### config.mk
export PLATFORM = ihp-sg13g2
export DESIGN_NAME = sysid_read_timer
export DESIGN_NICKNAME = d
export VERILOG_FILES = /design/src/rtl/sysid_checker_pkg.sv /design/src/rtl/sysid_read_timer.sv
export SDC_FILE = /design/constraint.sdc
export NUM_CORES = 1
export LEC_CHECK = 0
export ABC_AREA = 0
export BUFFER_PORTS_ARGS = -buffer_cell sg13g2_buf_4
export CORE_AREA = 25 25 88 91
export CTS_CLUSTER_DIAMETER = 30
export DETAILED_ROUTE_END_ITERATION = 6
export DIE_AREA = 0 0 113 116
export PLACE_DENSITY = 0.61
export SYNTH_ARGS = -nofsm -noshare
export SYNTH_HDL_FRONTEND = slang
export SYNTH_SLANG_ARGS = --single-unit
export TNS_END_PERCENT = 100
### constraint.sdc
create_clock -name clock -period 1.3 [get_ports clock]
set_input_delay 0.13 -clock clock [delete_from_list [all_inputs] [get_ports clock]]
set_output_delay 0.13 -clock clock [all_outputs]
set_load 0.02 [all_outputs]
### src/rtl/sysid_checker_pkg.sv
// Shared definitions for the system ID checker and the sysid slave wrapper.
package sysid_checker_pkg;

  // Checker sequencing states.
  typedef enum logic [2:0] {
    ST_IDLE   = 3'd0,
    ST_REQ_ID = 3'd1,
    ST_LAT_ID = 3'd2,
    ST_REQ_TS = 3'd3,
    ST_LAT_TS = 3'd4,
    ST_DONE   = 3'd5
  } state_e;

  // Word addresses inside the sysid peripheral.
  localparam logic ADDR_ID = 1'b0;
  localparam logic ADDR_TS = 1'b1;

  // Values the stock sysid build reports.
  localparam logic [31:0] DEF_EXPECTED_ID = 32'd0;
  localparam logic [31:0] DEF_EXPECTED_TS = 32'd1579707414;

  // A read strobe is active only in the request states.
  function automatic logic is_req(state_e s);
    return (s == ST_REQ_ID) || (s == ST_REQ_TS);
  endfunction

  // Waiting for read data that the slave has already accepted.
  function automatic logic is_lat(state_e s);
    return (s == ST_LAT_ID) || (s == ST_LAT_TS);
  endfunction

endpackage

### src/rtl/sysid_read_timer.sv
// Per-read timers: a watchdog that bounds the total cycles one read may take
// (stall plus latency) and a short counter that marks when accepted read data
// becomes valid.
module sysid_read_timer
  import sysid_checker_pkg::*;
#(
  parameter int READ_LATENCY   = 0,
  parameter int TIMEOUT_CYCLES = 255
) (
  input  logic clock,
  input  logic reset,
  input  logic restart,     // next cycle is the first cycle of a new read
  input  logic run,         // a read is in flight this cycle
  input  logic lat_load,    // slave accepted the read this cycle
  input  logic lat_run,     // waiting for accepted data this cycle
  output logic to_expire,   // this cycle is the last one the read may use
  output logic lat_expire   // read data is valid this cycle
);

  // Watchdog compares against the index of the final allowed cycle.
  localparam logic [15:0] TO_LAST  = 16'(TIMEOUT_CYCLES - 1);
  // Latency counter is loaded on acceptance and hits zero on the data cycle.
  localparam logic [1:0]  LAT_LAST = 2'((READ_LATENCY > 0) ? READ_LATENCY - 1 : 0);

  logic [15:0] to_cnt_q, to_cnt_d;
  logic [1:0]  lat_cnt_q, lat_cnt_d;

  // to_cnt_q holds how many cycles the current read has already used.
  // Comparing with >= lets an acceptance on the last allowed cycle still
  // expire one cycle later if latency pushes it past the budget.
  assign to_expire  = run && (to_cnt_q >= TO_LAST);
  assign lat_expire = lat_run && (lat_cnt_q == 2'd0);

  // Next-count logic for both timers; the watchdog saturates at expiry.
  always_comb begin
    to_cnt_d  = to_cnt_q;
    lat_cnt_d = lat_cnt_q;
    if (restart) begin
      to_cnt_d = '0;
    end else if (run && !to_expire) begin
      to_cnt_d = to_cnt_q + 16'd1;
    end
    if (lat_load) begin
      lat_cnt_d = LAT_LAST;
    end else if (lat_run && (lat_cnt_q != 2'd0)) begin
      lat_cnt_d = lat_cnt_q - 2'd1;
    end
  end

  // Counter registers.
  always_ff @(posedge clock or posedge reset) begin
    if (reset) begin
      to_cnt_q  <= '0;
      lat_cnt_q <= '0;
    end else begin
      to_cnt_q  <= to_cnt_d;
      lat_cnt_q <= lat_cnt_d;
    end
  end

endmodule

### ihp-sg13g2_excerpts/config.mk
# Some lines of ihp-sg13g2/config.mk
# A value set with ?= is a default, which the design's own settings replace.
export DONT_USE_CELLS += \
sg13g2_lgcp_1 \
sg13g2_sighold \
sg13g2_slgcp_1 \
sg13g2_dfrbp_2
export CORE_MARGIN ?= 17.5
export PLACE_DENSITY ?= 0.65
export MIN_ROUTING_LAYER    ?= Metal2
export MAX_ROUTING_LAYER    ?= Metal5
### ihp-sg13g2_excerpts/tech.lef
# Some lines of ihp-sg13g2/lef/sg13g2_tech.lef
LAYER Metal2
  TYPE ROUTING ;
  DIRECTION VERTICAL ;
  PITCH 0.48 ;
  WIDTH 0.20 ;
END Metal2
LAYER Metal3
  TYPE ROUTING ;
  DIRECTION HORIZONTAL ;
  PITCH 0.42 ;
  WIDTH 0.20 ;
END Metal3
LAYER Metal4
  TYPE ROUTING ;
  DIRECTION VERTICAL ;
  PITCH 0.48 ;
  WIDTH 0.20 ;
END Metal4
LAYER Metal5
  TYPE ROUTING ;
  DIRECTION HORIZONTAL ;
  PITCH 0.42 ;
  WIDTH 0.20 ;
END Metal5
# Some lines of ihp-sg13g2/lef/sg13g2_stdcell.lef
SITE CoreSite
  CLASS CORE ;
  SIZE 0.48 BY 3.78 ;
END CoreSite
### ihp-sg13g2_excerpts/setRC.tcl
# Some lines of ihp-sg13g2/setRC.tcl
# kohm/um and pF/um, for estimates until the routed wires are extracted.
set_layer_rc -layer Metal2 -resistance 2.53519E-03 -capacitance 1.69121E-04
set_layer_rc -layer Metal3 -resistance 1.54329E-03 -capacitance 1.82832E-04
set_layer_rc -layer Metal4 -resistance 6.31424E-04 -capacitance 1.66454E-04
set_layer_rc -layer Metal5 -resistance 6.84051E-04 -capacitance 8.57431E-05
set_wire_rc -signal -resistance 2.07259E-03 -capacitance 1.73072E-04
set_wire_rc -clock -resistance 2.48603E-03 -capacitance 1.44812E-04
### ihp-sg13g2_excerpts/cells.lib
/* Excerpt of the cell library that the flow read, with its values unchanged. It holds, for a
   selection of cell families, the type with the most instances after synthesis (run 1). Some cells
   of the worst setup path after layout (run 1) are included. Delay tables are given for some arcs
   of that path. Other cells, attributes and tables are omitted. */
/* ihp-sg13g2/lib/sg13g2_stdcell_typ_1p20V_25C.lib */
library (sg13g2_stdcell_typ_1p20V_25C) {
  delay_model : table_lookup;
  capacitive_load_unit (1,pf);
  leakage_power_unit : "1pW";
  time_unit : "1ns";
  voltage_unit : "1V";
  input_threshold_pct_fall : 50;
  input_threshold_pct_rise : 50;
  nom_temperature : 25;
  nom_voltage : 1.2;
  output_threshold_pct_fall : 50;
  output_threshold_pct_rise : 50;
  slew_lower_threshold_pct_fall : 20;
  slew_lower_threshold_pct_rise : 20;
  slew_upper_threshold_pct_fall : 80;
  slew_upper_threshold_pct_rise : 80;
  operating_conditions (sg13g2_stdcell_typ_1p20V_25C) {
    process : 1;
    temperature : 25;
    voltage : 1.2;
  }
  lu_table_template (TIMING_DELAY_7x7ds1) {
    variable_1 : input_net_transition;
    variable_2 : total_output_net_capacitance;
  }
  cell (sg13g2_dfrbpq_1) {
    area : 48.9888;
    cell_leakage_power : 510.516;
    pin (Q) {
      direction : "output";
      function : "IQ";
    }
    pin (CLK) {
      direction : "input";
      capacitance : 0.00276968;
    }
    pin (D) {
      direction : "input";
      capacitance : 0.00141962;
    }
    pin (RESET_B) {
      direction : "input";
      capacitance : 0.00508666;
    }
    ff (IQ,IQN) {
      clear : "RESET_B'";
      clocked_on : "CLK";
      next_state : "D";
    }
  }
  cell (sg13g2_inv_1) {
    area : 5.4432;
    cell_leakage_power : 63.0032;
    pin (Y) {
      direction : "output";
      function : "!(A)";
      timing () {
        related_pin : "A";
        timing_sense : negative_unate;
        timing_type : combinational;
        cell_fall (TIMING_DELAY_7x7ds1) {
          index_1 ("0.0186, 0.0966, 0.174, 0.3294, 0.6408, 1.263, 2.5074");
          index_2 ("0.001, 0.0234, 0.039, 0.0648, 0.108, 0.18, 0.3");
          values ( \
            "0.0198838, 0.0721482, 0.106608, 0.163526, 0.258838, 0.417664, 0.68239", \
            "0.0396842, 0.11785, 0.155482, 0.21366, 0.309006, 0.467732, 0.732414", \
            "0.0504068, 0.151895, 0.196172, 0.259858, 0.357974, 0.517016, 0.781368", \
            "0.0639681, 0.20284, 0.259958, 0.33725, 0.447722, 0.613551, 0.87889", \
            "0.0825663, 0.278092, 0.355484, 0.457674, 0.59548, 0.788178, 1.07181", \
            "0.10692, 0.382434, 0.493138, 0.633677, 0.820791, 1.06594, 1.40599", \
            "0.138582, 0.518518, 0.678865, 0.883179, 1.1421, 1.4823, 1.92415" \
          );
        }
      }
    }
    pin (A) {
      direction : "input";
      capacitance : 0.00286745;
    }
  }
  cell (sg13g2_nor2b_1) {
    area : 9.072;
    cell_leakage_power : 130.258;
    pin (Y) {
      direction : "output";
      function : "!(A+!B_N)";
    }
    pin (A) {
      direction : "input";
      capacitance : 0.00292348;
    }
    pin (B_N) {
      direction : "input";
      capacitance : 0.00226593;
    }
  }
  cell (sg13g2_o21ai_1) {
    area : 9.072;
    pin (Y) {
      direction : "output";
      function : "!((A1+A2)*B1)";
      timing () {
        related_pin : "A1";
        timing_sense : negative_unate;
        timing_type : combinational;
        cell_rise (TIMING_DELAY_7x7ds1) {
          index_1 ("0.0186, 0.0966, 0.174, 0.3294, 0.6408, 1.263, 2.5074");
          index_2 ("0.001, 0.0234, 0.039, 0.0648, 0.108, 0.18, 0.3");
          values ( \
            "0.0668415, 0.223627, 0.330984, 0.508018, 0.804765, 1.29807, 2.12143", \
            "0.0953483, 0.256032, 0.363672, 0.540956, 0.837477, 1.33134, 2.15476", \
            "0.113884, 0.283765, 0.391799, 0.569293, 0.86581, 1.36012, 2.18272", \
            "0.14018, 0.334521, 0.447091, 0.626565, 0.923634, 1.41808, 2.24234", \
            "0.177062, 0.419033, 0.545726, 0.737104, 1.04045, 1.5361, 2.35958", \
            "0.230108, 0.545586, 0.69841, 0.92049, 1.25197, 1.76604, 2.59242", \
            "0.311662, 0.729801, 0.929623, 1.20332, 1.59581, 2.17108, 3.04503" \
          );
        }
      }
    }
    pin (A1) {
      direction : "input";
      capacitance : 0.00337155;
    }
    pin (A2) {
      direction : "input";
      capacitance : 0.0033406;
    }
    pin (B1) {
      direction : "input";
      capacitance : 0.00320963;
    }
  }
  cell (sg13g2_or4_1) {
    area : 14.5152;
    pin (X) {
      direction : "output";
      function : "(A+B+C+D)";
      timing () {
        related_pin : "A";
        timing_sense : positive_unate;
        timing_type : combinational;
        cell_fall (TIMING_DELAY_7x7ds1) {
          index_1 ("0.0186, 0.0966, 0.174, 0.3294, 0.6408, 1.263, 2.5074");
          index_2 ("0.001, 0.0234, 0.039, 0.0648, 0.108, 0.18, 0.3");
          values ( \
            "0.186325, 0.273292, 0.314355, 0.376627, 0.47518, 0.635858, 0.90263", \
            "0.21251, 0.299456, 0.341238, 0.403, 0.501472, 0.662333, 0.928837", \
            "0.231399, 0.318971, 0.360401, 0.422785, 0.520952, 0.681753, 0.948369", \
            "0.259576, 0.349301, 0.391453, 0.454151, 0.552887, 0.713769, 0.980452", \
            "0.297874, 0.392412, 0.436033, 0.500334, 0.599201, 0.760749, 1.0277", \
            "0.342544, 0.448359, 0.494647, 0.560988, 0.661532, 0.823234, 1.09098", \
            "0.390952, 0.517973, 0.570618, 0.642783, 0.748923, 0.912335, 1.18113" \
          );
        }
      }
    }
    pin (A) {
      direction : "input";
      capacitance : 0.00258785;
    }
    pin (B) {
      direction : "input";
      capacitance : 0.00249715;
    }
    pin (C) {
      direction : "input";
      capacitance : 0.00246439;
    }
    pin (D) {
      direction : "input";
      capacitance : 0.00238229;
    }
  }
}
# Word level (Yosys, flattened, before mapping)

Cells that the tools add are included.

Register bits after elaboration: 18
Bits of input ports: 6
Output and inout bits: 2
Logic and storage cells: 18

Add/subtract/negate cells: 2
Order comparisons: 1
Mux-type cells: 4
Reduce and logical (&&, ||, !) cells: 9

Operators by type and width:

| operator                | number |
|---|---|
| $mux W16                | 2 |
| $add A16 B1 Y16 const B | 1 |
| $ge A16 B8 Y1 const B   | 1 |
| $reduce_bool A2 Y1      | 3 |
| $logic_and A1 B1 Y1     | 4 |
| $mux W2                 | 2 |
| $logic_not A2 Y1        | 1 |
| $sub A2 B1 Y2 const B   | 1 |
| $logic_not A1 Y1        | 1 |

# Longest topological paths before layout

Gate-level depths: netlist (run 1).

Depth in word-level cells: 6
Mapped depth: 4
Mapped depth without buffers: 4

# Worst setup path after synthesis (run 1)

Ideal clock, no wire load.

Kind: reg2reg
Start: register to_cnt_q[11]
End: register to_cnt_q[3]
Library setup time: 0.122 ns
Arrival: 0.914 ns
Required time: 1.178 ns
Slack: 0.265 ns
Stages on the path, launching flop included: 5
Path buffers: 0
Clock period less this slack: 1.035 ns
Cell sequence: dfrbpq_1 or4_1 or2_2 nor4_2 mux2_1

Longest elaborated chain between the ends: 5

Ends and longest elaborated chain:

| element                      | RTL line               | text |
|---|---|---|
| from (decl)                  | sysid_read_timer.sv:25 | `logic [15:0] to_cnt_q, to_cnt_d;` |
| from (signal assigned)       | sysid_read_timer.sv:56 | `to_cnt_q <= to_cnt_d;` |
| $ge A16 B8 Y1                | sysid_read_timer.sv:31 | `assign to_expire = run && (to_cnt_q >= TO_LAST);` |
| $logic_and A1 B1 Y1          | sysid_read_timer.sv:31 |  |
| $logic_not A1 Y1             | sysid_read_timer.sv:40 | `end else if (run && !to_expire) begin` |
| $logic_and A1 B1 Y1          | sysid_read_timer.sv:40 |  |
| $reduce_bool A2 Y1 (no line) | --                     |  |

Every way passes these cells.
A chain may end at the register's enable or synchronous reset.

# Worst setup path in the final report (run 1)

Start: register to_cnt_q[8]
End: output to_expire

Longest elaborated chain between the ends: 2

Ends and longest elaborated chain:

| element             | RTL line               | text |
|---|---|---|
| $ge A16 B8 Y1       | sysid_read_timer.sv:31 |  |
| $logic_and A1 B1 Y1 | sysid_read_timer.sv:31 |  |
| to (decl)           | sysid_read_timer.sv:16 | `output logic to_expire,` |

Every way passes these cells.

# Cells and area after synthesis (run 1), for the excerpt's cell types

Instances and area:

| cell type        | number | total area (µm²) |
|---|---|---|
| dfrbpq_1         | 18     | 881.8 |
| nor2b_1          | 14     | 127.0 |
| inv_1            | 6      | 32.7 |
| or4_1            | 3      | 43.5 |
| o21ai_1          | 2      | 18.1 |
| other types (15) | 36     | 384.7 |
| all cells        | 79     | 1487.8 |

# Cell delays on the worst setup path of the routed design (run 1)

Extracted parasitics: loads include the wires, and delays are computed at the effective capacitance, not at the whole load.

Kind: reg2out
Launch clock arrival: 0.1904 ns

Arc by arc:

| cell type | timing arc | edges        | input wire delay (ns) | input slew (ns) | output load (pF) | cell delay (ns) |
|---|---|---|---|---|---|---|
| dfrbpq_1  | CLK -> Q   | rise -> fall | 0.0000                | 0.0565          | 0.0075           | 0.1885 |
| or4_1     | A -> X     | fall -> fall | 0.0001                | 0.0321          | 0.0173           | 0.2541 |
| or2_2     | B -> X     | fall -> fall | 0.0002                | 0.0898          | 0.0218           | 0.1812 |
| o21ai_1   | A1 -> Y    | fall -> rise | 0.0002                | 0.0599          | 0.0040           | 0.1033 |
| inv_1     | A -> Y     | rise -> fall | 0.0000                | 0.0821          | 0.0039           | 0.0456 |
| buf_4     | A -> X     | fall -> fall | 0.0000                | 0.0298          | 0.0240           | 0.0837 |

Arrival: 1.0476 ns
Required time: 1.1700 ns
Slack: 0.1224 ns

==> impl_metrics.toml, run 1 <==
[cells_and_area]
postLayoutCellArea_um2 = 1660
final.fill_count = 254
ff_latch_area_um2 = 882
fin_nets = 101
finish.utilization = 0.414
area_growth_syn_to_fin_pct = 11.6
layout-drive-gt1-share = 0.168
multiInputGateArea_um2 = 559
num_antenna_cells = 0

[min_path]
hold_class = "in2reg"

[cts]
cts_repair_resize_count = 0
worst_setup_hold_path_clk_slew_ps = 60
postCtsHoldBufs = 0
clock_latency_ps = 190
post_cts.repair.setup_buffers = 0
tritoncts.num_buffers = 5
cts_tree = "done"
tritoncts_num_sinks = 18
clk_path_buf_depth = 2
cts-htree-levels = 2
ctsRootBufferMaster = "buf_2"

[timing]
hold_viol = 0
fanout_violations = 0
layout_worst_path_cycle_share = 0.906
setup_viol = 0
setup_total_negative_slack_ps = 0
worst_slew_margin_rel = 0.908
grt_setup_unrepaired = "false"
timing.fmax_mhz = 849
finalWorstPathRequiredPeriod_ps = 1180
fin_ws_ps = 122
worst-slew-pin-transition_ps = 230
slew_viol_final = 0
clock_skew_ps = 5.94

[global_routing]
first_global_vias = 620
initial_antenna_violation_count = 0
globalRouteOverflowTotal = 0
groute.usage.overall = 0.0258
grt_max_degree = 9
grt_pass1_wl_um = 3640

[power_and_ir_drop]
power_w = 0.00100
cellPowerDensity_nw_per_um2 = 602
vdd_ir_drop_max_mv = 3.64
power.static_leakage_nw = 151

[synthesis]
synth_largest_area_cell = "dfrbpq_1"
synth_top_cells_by_count = "dfrbpq_1, nor2b_1, inv_1, nor2_1, a21oi_1"
synth.avg_cell_area_um2 = 18.8
yosys_most_used_dff = "dfrbpq_1"
synth_top_cell_area_share = 0.593
synth.cell_area_um2 = 1490
synth_most_common_cell = "dfrbpq_1"
yosys_register_bits = 18
synth.yosys.seq_area_share = 0.593
ys.warnings.count = 1
leading_post_synthesis_cells_by_cell_area = "dfrbpq_1, nor2b_1, mux2_1"
syn-num-nets = 85
synthCells = 79
post_synth_num_cell_types = 20

[floorplanning]
die_height_um = 116
floorplan.initialDensity = 0.371
n_tap_cell = 0
core.rowCount = 17
core_area_um2 = 4010
die_w_um = 113
number_of_placed_i_o_pins = 8
die_area_um2 = 13100

[placed_design]
dp_worst_setup_slack_ps = 207
numPortBuffers = 7
hpwl_um = 1580
gp_congestion = 0.453
placed_cell_area_um2 = 1600

[routing]
drc_errors = 0
average_wire_length_per_cell_after_detail_routing_um = 22.2
drt_iter0_drc = 42
drt-total-wl_um = 2110
via_count = 568
detail_route.first_pass.iterations = 4
final_antenna_net_count = 0
ratio_of_routed_vias_to_standard_cells = 5.98

[run]
drv.max_cap_violation_count = 0

[worst_setup_path]
criticalPathCategory = "reg2out"
worst_ep_arrival_time_ps = 1050
critPathCaptureType = "output port"
worst-endpoint-required_ps = 1170
setup.worst_path.start_class = "flop"
cp_max_fo = 5

[outcome]
run_status = "finished, final reports clean"
## critical path, cell delays in order (launching register included)
cell and delay (ps):
dfrbpq_1 190, or4_1 250, or2_2 180, o21ai_1 100
inv_1 50, buf_4 80
## metal layers
| metal | track usage | routed length (um) | vias up | part of all wire |
|---|---|---|---|---|
| Metal5 | 0 | 0 | - | 0 |
| Metal4 | 0 | 30 | 0 | 0.014 |
| Metal3 | 0.0395 | 862 | 9 | 0.41 |
| Metal2 | 0.0661 | 1220 | 246 | 0.58 |
| Metal1 | - | - | 313 | - |
## layout by cell type (no fill, tap or decap)
cell / instances
nand2_1: 1
o21ai_1: 2
or4_1: 3
nor3_2: 1
nand2b_1: 2
dfrbpq_1: 18
and2_1: 2
mux2_1: 3
nor4_2: 2
nor2b_1: 14
nor2_1: 6
and3_1: 1
buf_4: 7
buf_2: 5
nand4_1: 3
a21o_1: 1
nor3_1: 4
a21oi_1: 5
nand3_1: 2
or2_2: 1
buf_1: 4
inv_1: 8
## stage by stage
step	hold slack, ps	instances
2_1_floorplan	186	79
3_3_place_gp	264	88
3_5_place_dp	267	88
4_1_cts	66.7	95
5_1_grt	52.0	95
6_report	65.0	95
## area by class of cell
| class | count | share of cell area |
|---|---|---|
| clock buffer | 5 | 0.0273 |
| multi-input combinational | 53 | 0.337 |
| sequential | 18 | 0.531 |
| inverter | 6 | 0.0197 |
| timing repair buffer | 11 | 0.0787 |
| clock inverter | 2 | 0.00656 |
## sequential cells by signal, summed over array words and instances, names as in the netlist
register,flops
lat_cnt_q,2
to_cnt_q,16
## power breakdown
group	switching [W]	internal, W
combinational	0.0000201	0.0000182
sequential	0.00000310	0.000750
clock	0.000128	0.0000811
total	0.000151	0.000849
## worst paths after layout
path,start,to,cells past startpoint,slack [ps]
min in group asynchronous,reset,lat_cnt_q[1],2,170
max in group asynchronous,reset,to_cnt_q[0],3,830
hold reg to reg,to_cnt_q[9],to_cnt_q[9],1,280
hold / removal,lat_load,lat_cnt_q[0],2,70
setup reg to reg,to_cnt_q[8],to_cnt_q[3],4,210
setup / recovery,to_cnt_q[8],to_expire,5,120
## cells by family (layout without fill, tap and decap cells)
group                  Yosys count  in the layout  synth area share
muxes                            3              3            0.0366
AOI/OAI and AO/OA                8              8            0.0512
buffers and inverters            8             24            0.0317
DFF                             18             18             0.593
and+or+nand+nor                 42             42             0.288
Note: power is estimated with default switching activity, not from simulation.
==> run 2: changes to the inputs <==
--- a/config.mk
+++ b/config.mk
@@ -7,6 +7,7 @@
 export LEC_CHECK = 0
 export ABC_AREA = 0
 export BUFFER_PORTS_ARGS = -buffer_cell sg13g2_buf_4
+export CAP_MARGIN = 20
 export CORE_AREA = 25 25 88 91
 export CTS_CLUSTER_DIAMETER = 30
 export DETAILED_ROUTE_END_ITERATION = 6
==> constraint.sdc (replaced) <==
create_clock -name clock -period 1.2 [get_ports clock]
set_input_delay 0.12 -clock clock [delete_from_list [all_inputs] [get_ports clock]]
set_output_delay 0.12 -clock clock [all_outputs]
set_load 0.02 [all_outputs]
==> run 2 against run 1 <==
  * Utilization up 1.0 points
  * First-iteration DRC count shrank 36%
  * Global-route usage about the same
  * Cell count up 5.3%
  * Die area unchanged
  * Clock power increased by 3%
  * Largest power group unchanged
  * Highest routed layer unchanged
==> impl_metrics.toml, run 2 (same netlist as run 1, synthesis figures left out) <==
[outcome]
run_status = "finished, final reports clean"

[worst_setup_path]
worst-endpoint-required_ps = 1270
critical_path.reg2reg.startpoint = "to_cnt_q[12]"
startpoint = "to_cnt_q[12]"
setup.worst_path.start_class = "flop"
criticalPathCategory = "reg2reg"
worst_ep_arrival_time_ps = 1230
cp_max_fo = 4
critPathCaptureType = "flop"

[timing]
finalWorstPathRequiredPeriod_ps = 1160
fanout_violations = 0
setup_viol = 0
worst-slew-pin-transition_ps = 229
grt_setup_unrepaired = "true"
slew_viol_final = 0
worst_slew_margin_rel = 0.909
timing.fmax_mhz = 865
hold_viol = 0
clock_skew_ps = 5.22
worst_hold_slack_ps = 60.9
layout_worst_path_cycle_share = 0.964

[routing]
via_count = 579
drt-total-wl_um = 2100
drc_errors = 0
drt_iter0_drc = 27
final_antenna_net_count = 0
average_wire_length_per_cell_after_detail_routing_um = 21.0
detail_route.first_pass.iterations = 2
ratio_of_routed_vias_to_standard_cells = 5.79

[cts]
clk_path_buf_depth = 2
worst_setup_hold_path_clk_slew_ps = 60
clock_latency_ps = 180
tritoncts_num_sinks = 18
postCtsHoldBufs = 0
cts-htree-levels = 2
cts_tree = "done"
tritoncts.num_buffers = 5
ctsRootBufferMaster = "buf_2"

[cells_and_area]
area_growth_syn_to_fin_pct = 14.3
final.fill_count = 255
num_antenna_cells = 0
fin_nets = 106
most-common-layout-cells = "dfrbpq_1, nor2b_1, buf_1"
multiInputGateArea_um2 = 562
layout.cells.non_filler = 100
largest_register_ffs = 16
layout.cells.most_common = "dfrbpq_1"
max_flop_register = "to_cnt_q"
ff_latch_area_um2 = 882
largest_registers = "to_cnt_q (16), lat_cnt_q (2)"
layout-drive-gt1-share = 0.170

[power_and_ir_drop]
vdd_ir_drop_max_mv = 2.83
power.static_leakage_nw = 149
cellPowerDensity_nw_per_um2 = 632
power_w = 0.00107

[global_routing]
grt_pass1_wl_um = 3630
groute.usage.overall = 0.0258
grt_max_degree = 9
first_global_vias = 603
globalRouteOverflowTotal = 0
initial_antenna_violation_count = 0

[floorplanning]
core.rowCount = 17
core_area_um2 = 4010
die_area_um2 = 13100
floorplan.initialDensity = 0.371
n_tap_cell = 0
die_w_um = 113
die_height_um = 116
number_of_placed_i_o_pins = 8

[placed_design]
hpwl_um = 1540
placedCellCount = 88
gp_congestion = 0.453
numPortBuffers = 7

[run]
drv.max_cap_violation_count = 0

[min_path]
timing.hold.worst.start = "lat_load"
hold_class = "in2reg"
run 2: worst max-delay path, cell delays in order, from the launching register on:
cell	delay [ps]
dfrbpq_1	190
or4_1	230
or2_2	150
buf_1	100
nor4_2	170
mux2_1	200
run 2: routing by layer:
| layer | up-vias | wire [um] | global-route usage |
|---|---|---|---|
| Metal4 | 0 | 15 | 0 |
| Metal5 | - | 0 | 0 |
| Metal3 | 2 | 827 | 0.0412 |
| Metal1 | 323 | - | - |
| Metal2 | 254 | 1260 | 0.0643 |
run 2: final cells by class:
type	count	share of cell area
clock buffers	5	0.0267
clock inverters	2	0.00640
inverters	6	0.0192
multi-input cells	53	0.331
flip-flops and latches	18	0.519
repair buffers	16	0.0982
run 2: per-stage QoR:
step                      setup WS, ps  cell area, um^2  TNS (ps)  utilization
after floorplan                    165             1490         0            -
after global placement             138             1600         0        0.400
after detailed placement           107             1600         0        0.400
after CTS                         3.05             1660         0        0.414
after global routing             -9.30             1700     -9.30        0.424
final                             43.4             1700         0        0.424
run 2: final timing paths:
check	endpoint	slack, ps	cells past startpoint
min reg2reg	to_cnt_q[9]	280	1
max	to_cnt_q[3]	40	5
max reg2reg	to_cnt_q[3]	40	5
min	lat_cnt_q[0]	60	2
min in group asynchronous	lat_cnt_q[1]	170	2
max in group asynchronous	to_cnt_q[5]	730	3
run 2: repair_timing:
action | 4_1_cts | 5_1_grt
gates resized for setup | 0 | 1
setup buffers | 0 | 5
setup endpoints to repair | 0 | 1
run 2: where the power goes:
group,internal (W),switching (W)
sequential,0.000813,0.00000345
combinational,0.0000197,0.0000217
clock,0.0000877,0.000128
total,0.000920,0.000153
==> run 3: changes to the inputs <==
--- a/config.mk
+++ b/config.mk
@@ -6,13 +6,14 @@
 export NUM_CORES = 1
 export LEC_CHECK = 0
 export ABC_AREA = 0
-export BUFFER_PORTS_ARGS = -buffer_cell sg13g2_buf_4
+export BUFFER_PORTS_ARGS = -buffer_cell sg13g2_buf_2
 export CAP_MARGIN = 20
 export CORE_AREA = 25 25 88 91
 export CTS_CLUSTER_DIAMETER = 30
 export DETAILED_ROUTE_END_ITERATION = 6
 export DIE_AREA = 0 0 113 116
-export PLACE_DENSITY = 0.61
+export PLACE_DENSITY = 0.58
+export SLEW_MARGIN = 25
 export SYNTH_ARGS = -nofsm -noshare
 export SYNTH_HDL_FRONTEND = slang
 export SYNTH_SLANG_ARGS = --single-unit
==> run 3 against run 2 <==
  * Routed wire length is 0.24% lower
  * Largest power group unchanged
  * Setup slack better by 49 ps
  * Critical path depth stayed put
  * Fmax is 4.4% higher
  * Sequential power hardly changed
  * Critical path type unchanged
  * Power is 0.43% lower
==> impl_metrics.toml, run 3 (same netlist as run 1, synthesis figures left out) <==
[power_and_ir_drop]
internal-power_w = 0.000916
power.static_leakage_nw = 154
comb_power_share = 0.035
clock_network_power_share = 0.201
cellPowerDensity_nw_per_um2 = 640
net-switching-power_w = 0.000153
power_w = 0.00107
vdd_ir_drop_max_mv = 3.45
power.switching_fraction = 0.143
seq_power_share = 0.764

[global_routing]
initial_antenna_violation_count = 0
grt_max_degree = 9
groute.usage.overall = 0.0257
first_global_vias = 610
globalRouteOverflowTotal = 0
grt_pass1_wl_um = 3480

[floorplanning]
core_area_um2 = 4010
floorplan.initialDensity = 0.371
die_height_um = 116
die_area_um2 = 13100
core.rowCount = 17
n_tap_cell = 0
number_of_placed_i_o_pins = 8
die_w_um = 113

[cells_and_area]
postLayoutCellArea_um2 = 1670
final.fill_count = 242
area_growth_syn_to_fin_pct = 12.3
num_antenna_cells = 0
layout.cells.non_filler = 101
layout.cells.most_common = "dfrbpq_1"
largest_registers = "to_cnt_q (16), lat_cnt_q (2)"
max_flop_register = "to_cnt_q"
ff_latch_area_um2 = 882
layout-drive-gt1-share = 0.178
multiInputGateArea_um2 = 562
largest_register_ffs = 16
finish.utilization = 0.417
fin_nets = 107
most-common-layout-cells = "dfrbpq_1, nor2b_1, buf_2"

[placed_design]
gp_congestion = 0.453
numPortBuffers = 7
placedCellCount = 88
hpwl_um = 1560
placed_cell_area_um2 = 1570

[worst_setup_path]
setup.worst_path.start_class = "flop"
longest_individual_stage_delay_on_the_worst_path_ps = 210
worst_ep_arrival_time_ps = 1180
cp_max_fo = 4
critPathCaptureType = "flop"
criticalPathCategory = "reg2reg"
worst-endpoint-required_ps = 1280
crit_chain = "or4_1 -> or2_2 -> buf_2 -> nor4_2 -> mux2_1"
worst_path_max_delay_cell = "or4_1"

[routing]
drc_errors = 0
detail_route.first_pass.iterations = 4
drt_iter0_drc = 38
final_antenna_net_count = 0
ratio_of_routed_vias_to_standard_cells = 5.86
drt-total-wl_um = 2100
average_wire_length_per_cell_after_detail_routing_um = 20.8
via_count = 592

[outcome]
run_status = "finished, final reports clean"

[timing]
finalWorstPathRequiredPeriod_ps = 1110
clock_skew_ps = 3.66
layout_worst_path_cycle_share = 0.923
hold_viol = 0
setup_total_negative_slack_ps = 0
slew_viol_final = 0
timing.fmax_mhz = 903
setup_viol = 0
worst-slew-pin-transition_ps = 228
grt_setup_unrepaired = "false"
fanout_violations = 0
worst_slew_margin_rel = 0.909

[cts]
clk_path_buf_depth = 2
tritoncts.num_buffers = 5
cts_tree = "done"
clock_latency_ps = 190
tritoncts_num_sinks = 18
ctsRootBufferMaster = "buf_2"
worst_setup_hold_path_clk_slew_ps = 50
cts-htree-levels = 2

[min_path]
hold_class = "in2reg"

[run]
drv.max_cap_violation_count = 0
run 3: changes by cell type in the layout (fill, tap and decap cells not counted):
| cell | before | now |
|---|---|---|
| buf_2 | 5 | 13 |
| buf_4 | 7 | 0 |
run 3: layout make-up:
class | instances | area share
Clock inverter | 2 | 0.00651
Inverter | 6 | 0.0195
Sequential cell | 18 | 0.528
Timing Repair Buffer | 17 | 0.0825
Clock buffer | 5 | 0.0271
Multi-Input combinational cell | 53 | 0.337
run 3: power by group through the flow:
| stage | registers [W] | logic [W] | clock network (W) |
|---|---|---|---|
| after floorplan | 0.000829 | 0.0000236 | 0 |
| after global placement | 0.000829 | 0.0000375 | 0 |
| after detailed placement | 0.000830 | 0.0000379 | 0 |
| after CTS | 0.000816 | 0.0000380 | 0.000222 |
| after global routing | 0.000815 | 0.0000417 | 0.000250 |
| final | 0.000816 | 0.0000374 | 0.000215 |
run 3: worst max-delay path: cells and delay by family, from the launching register on:
| kind | cells | cell delay, ps |
|---|---|---|
| and+or+nand+nor | 3 | 520 |
| DFF | 1 | 190 |
| muxes | 1 | 190 |
| buffers and inverters | 1 | 90 |
run 3: timing repair:
item,CTS,global route
endpoints found under the setup margin,0,1
resized for setup,0,1
setup buffers,0,6
hold buffers,0,0
run 3: final timing paths:
| check | startpoint | depth (start not counted) | end | slack (ps) |
|---|---|---|---|---|
| max in group asynchronous | reset | 3 | to_cnt_q[1] | 720 |
| hold / removal | lat_load | 2 | lat_cnt_q[0] | 60 |
| setup / recovery | to_cnt_q[12] | 5 | to_cnt_q[3] | 90 |
| hold reg to reg | to_cnt_q[11] | 1 | to_cnt_q[11] | 280 |
| min in group asynchronous | reset | 2 | to_cnt_q[14] | 180 |
| setup reg to reg | to_cnt_q[12] | 5 | to_cnt_q[3] | 90 |
run 3: through the flow:
stage / setup slack (ps) / hold slack (ps)
2_1_floorplan: 165 / 176
3_3_place_gp: 133 / 244
3_5_place_dp: 110 / 249
4_1_cts: 13.7 / 50.0
5_1_grt: 26.5 / 31.8
6_report: 92.2 / 55.5
run 3: routing by layer:
metal	wire, um	GRT usage	up-vias
Metal1	-	-	326
Metal2	1220	0.0668	264
Metal3	874	0.0386	2
Metal4	6	0	0
Metal5	0	0	-
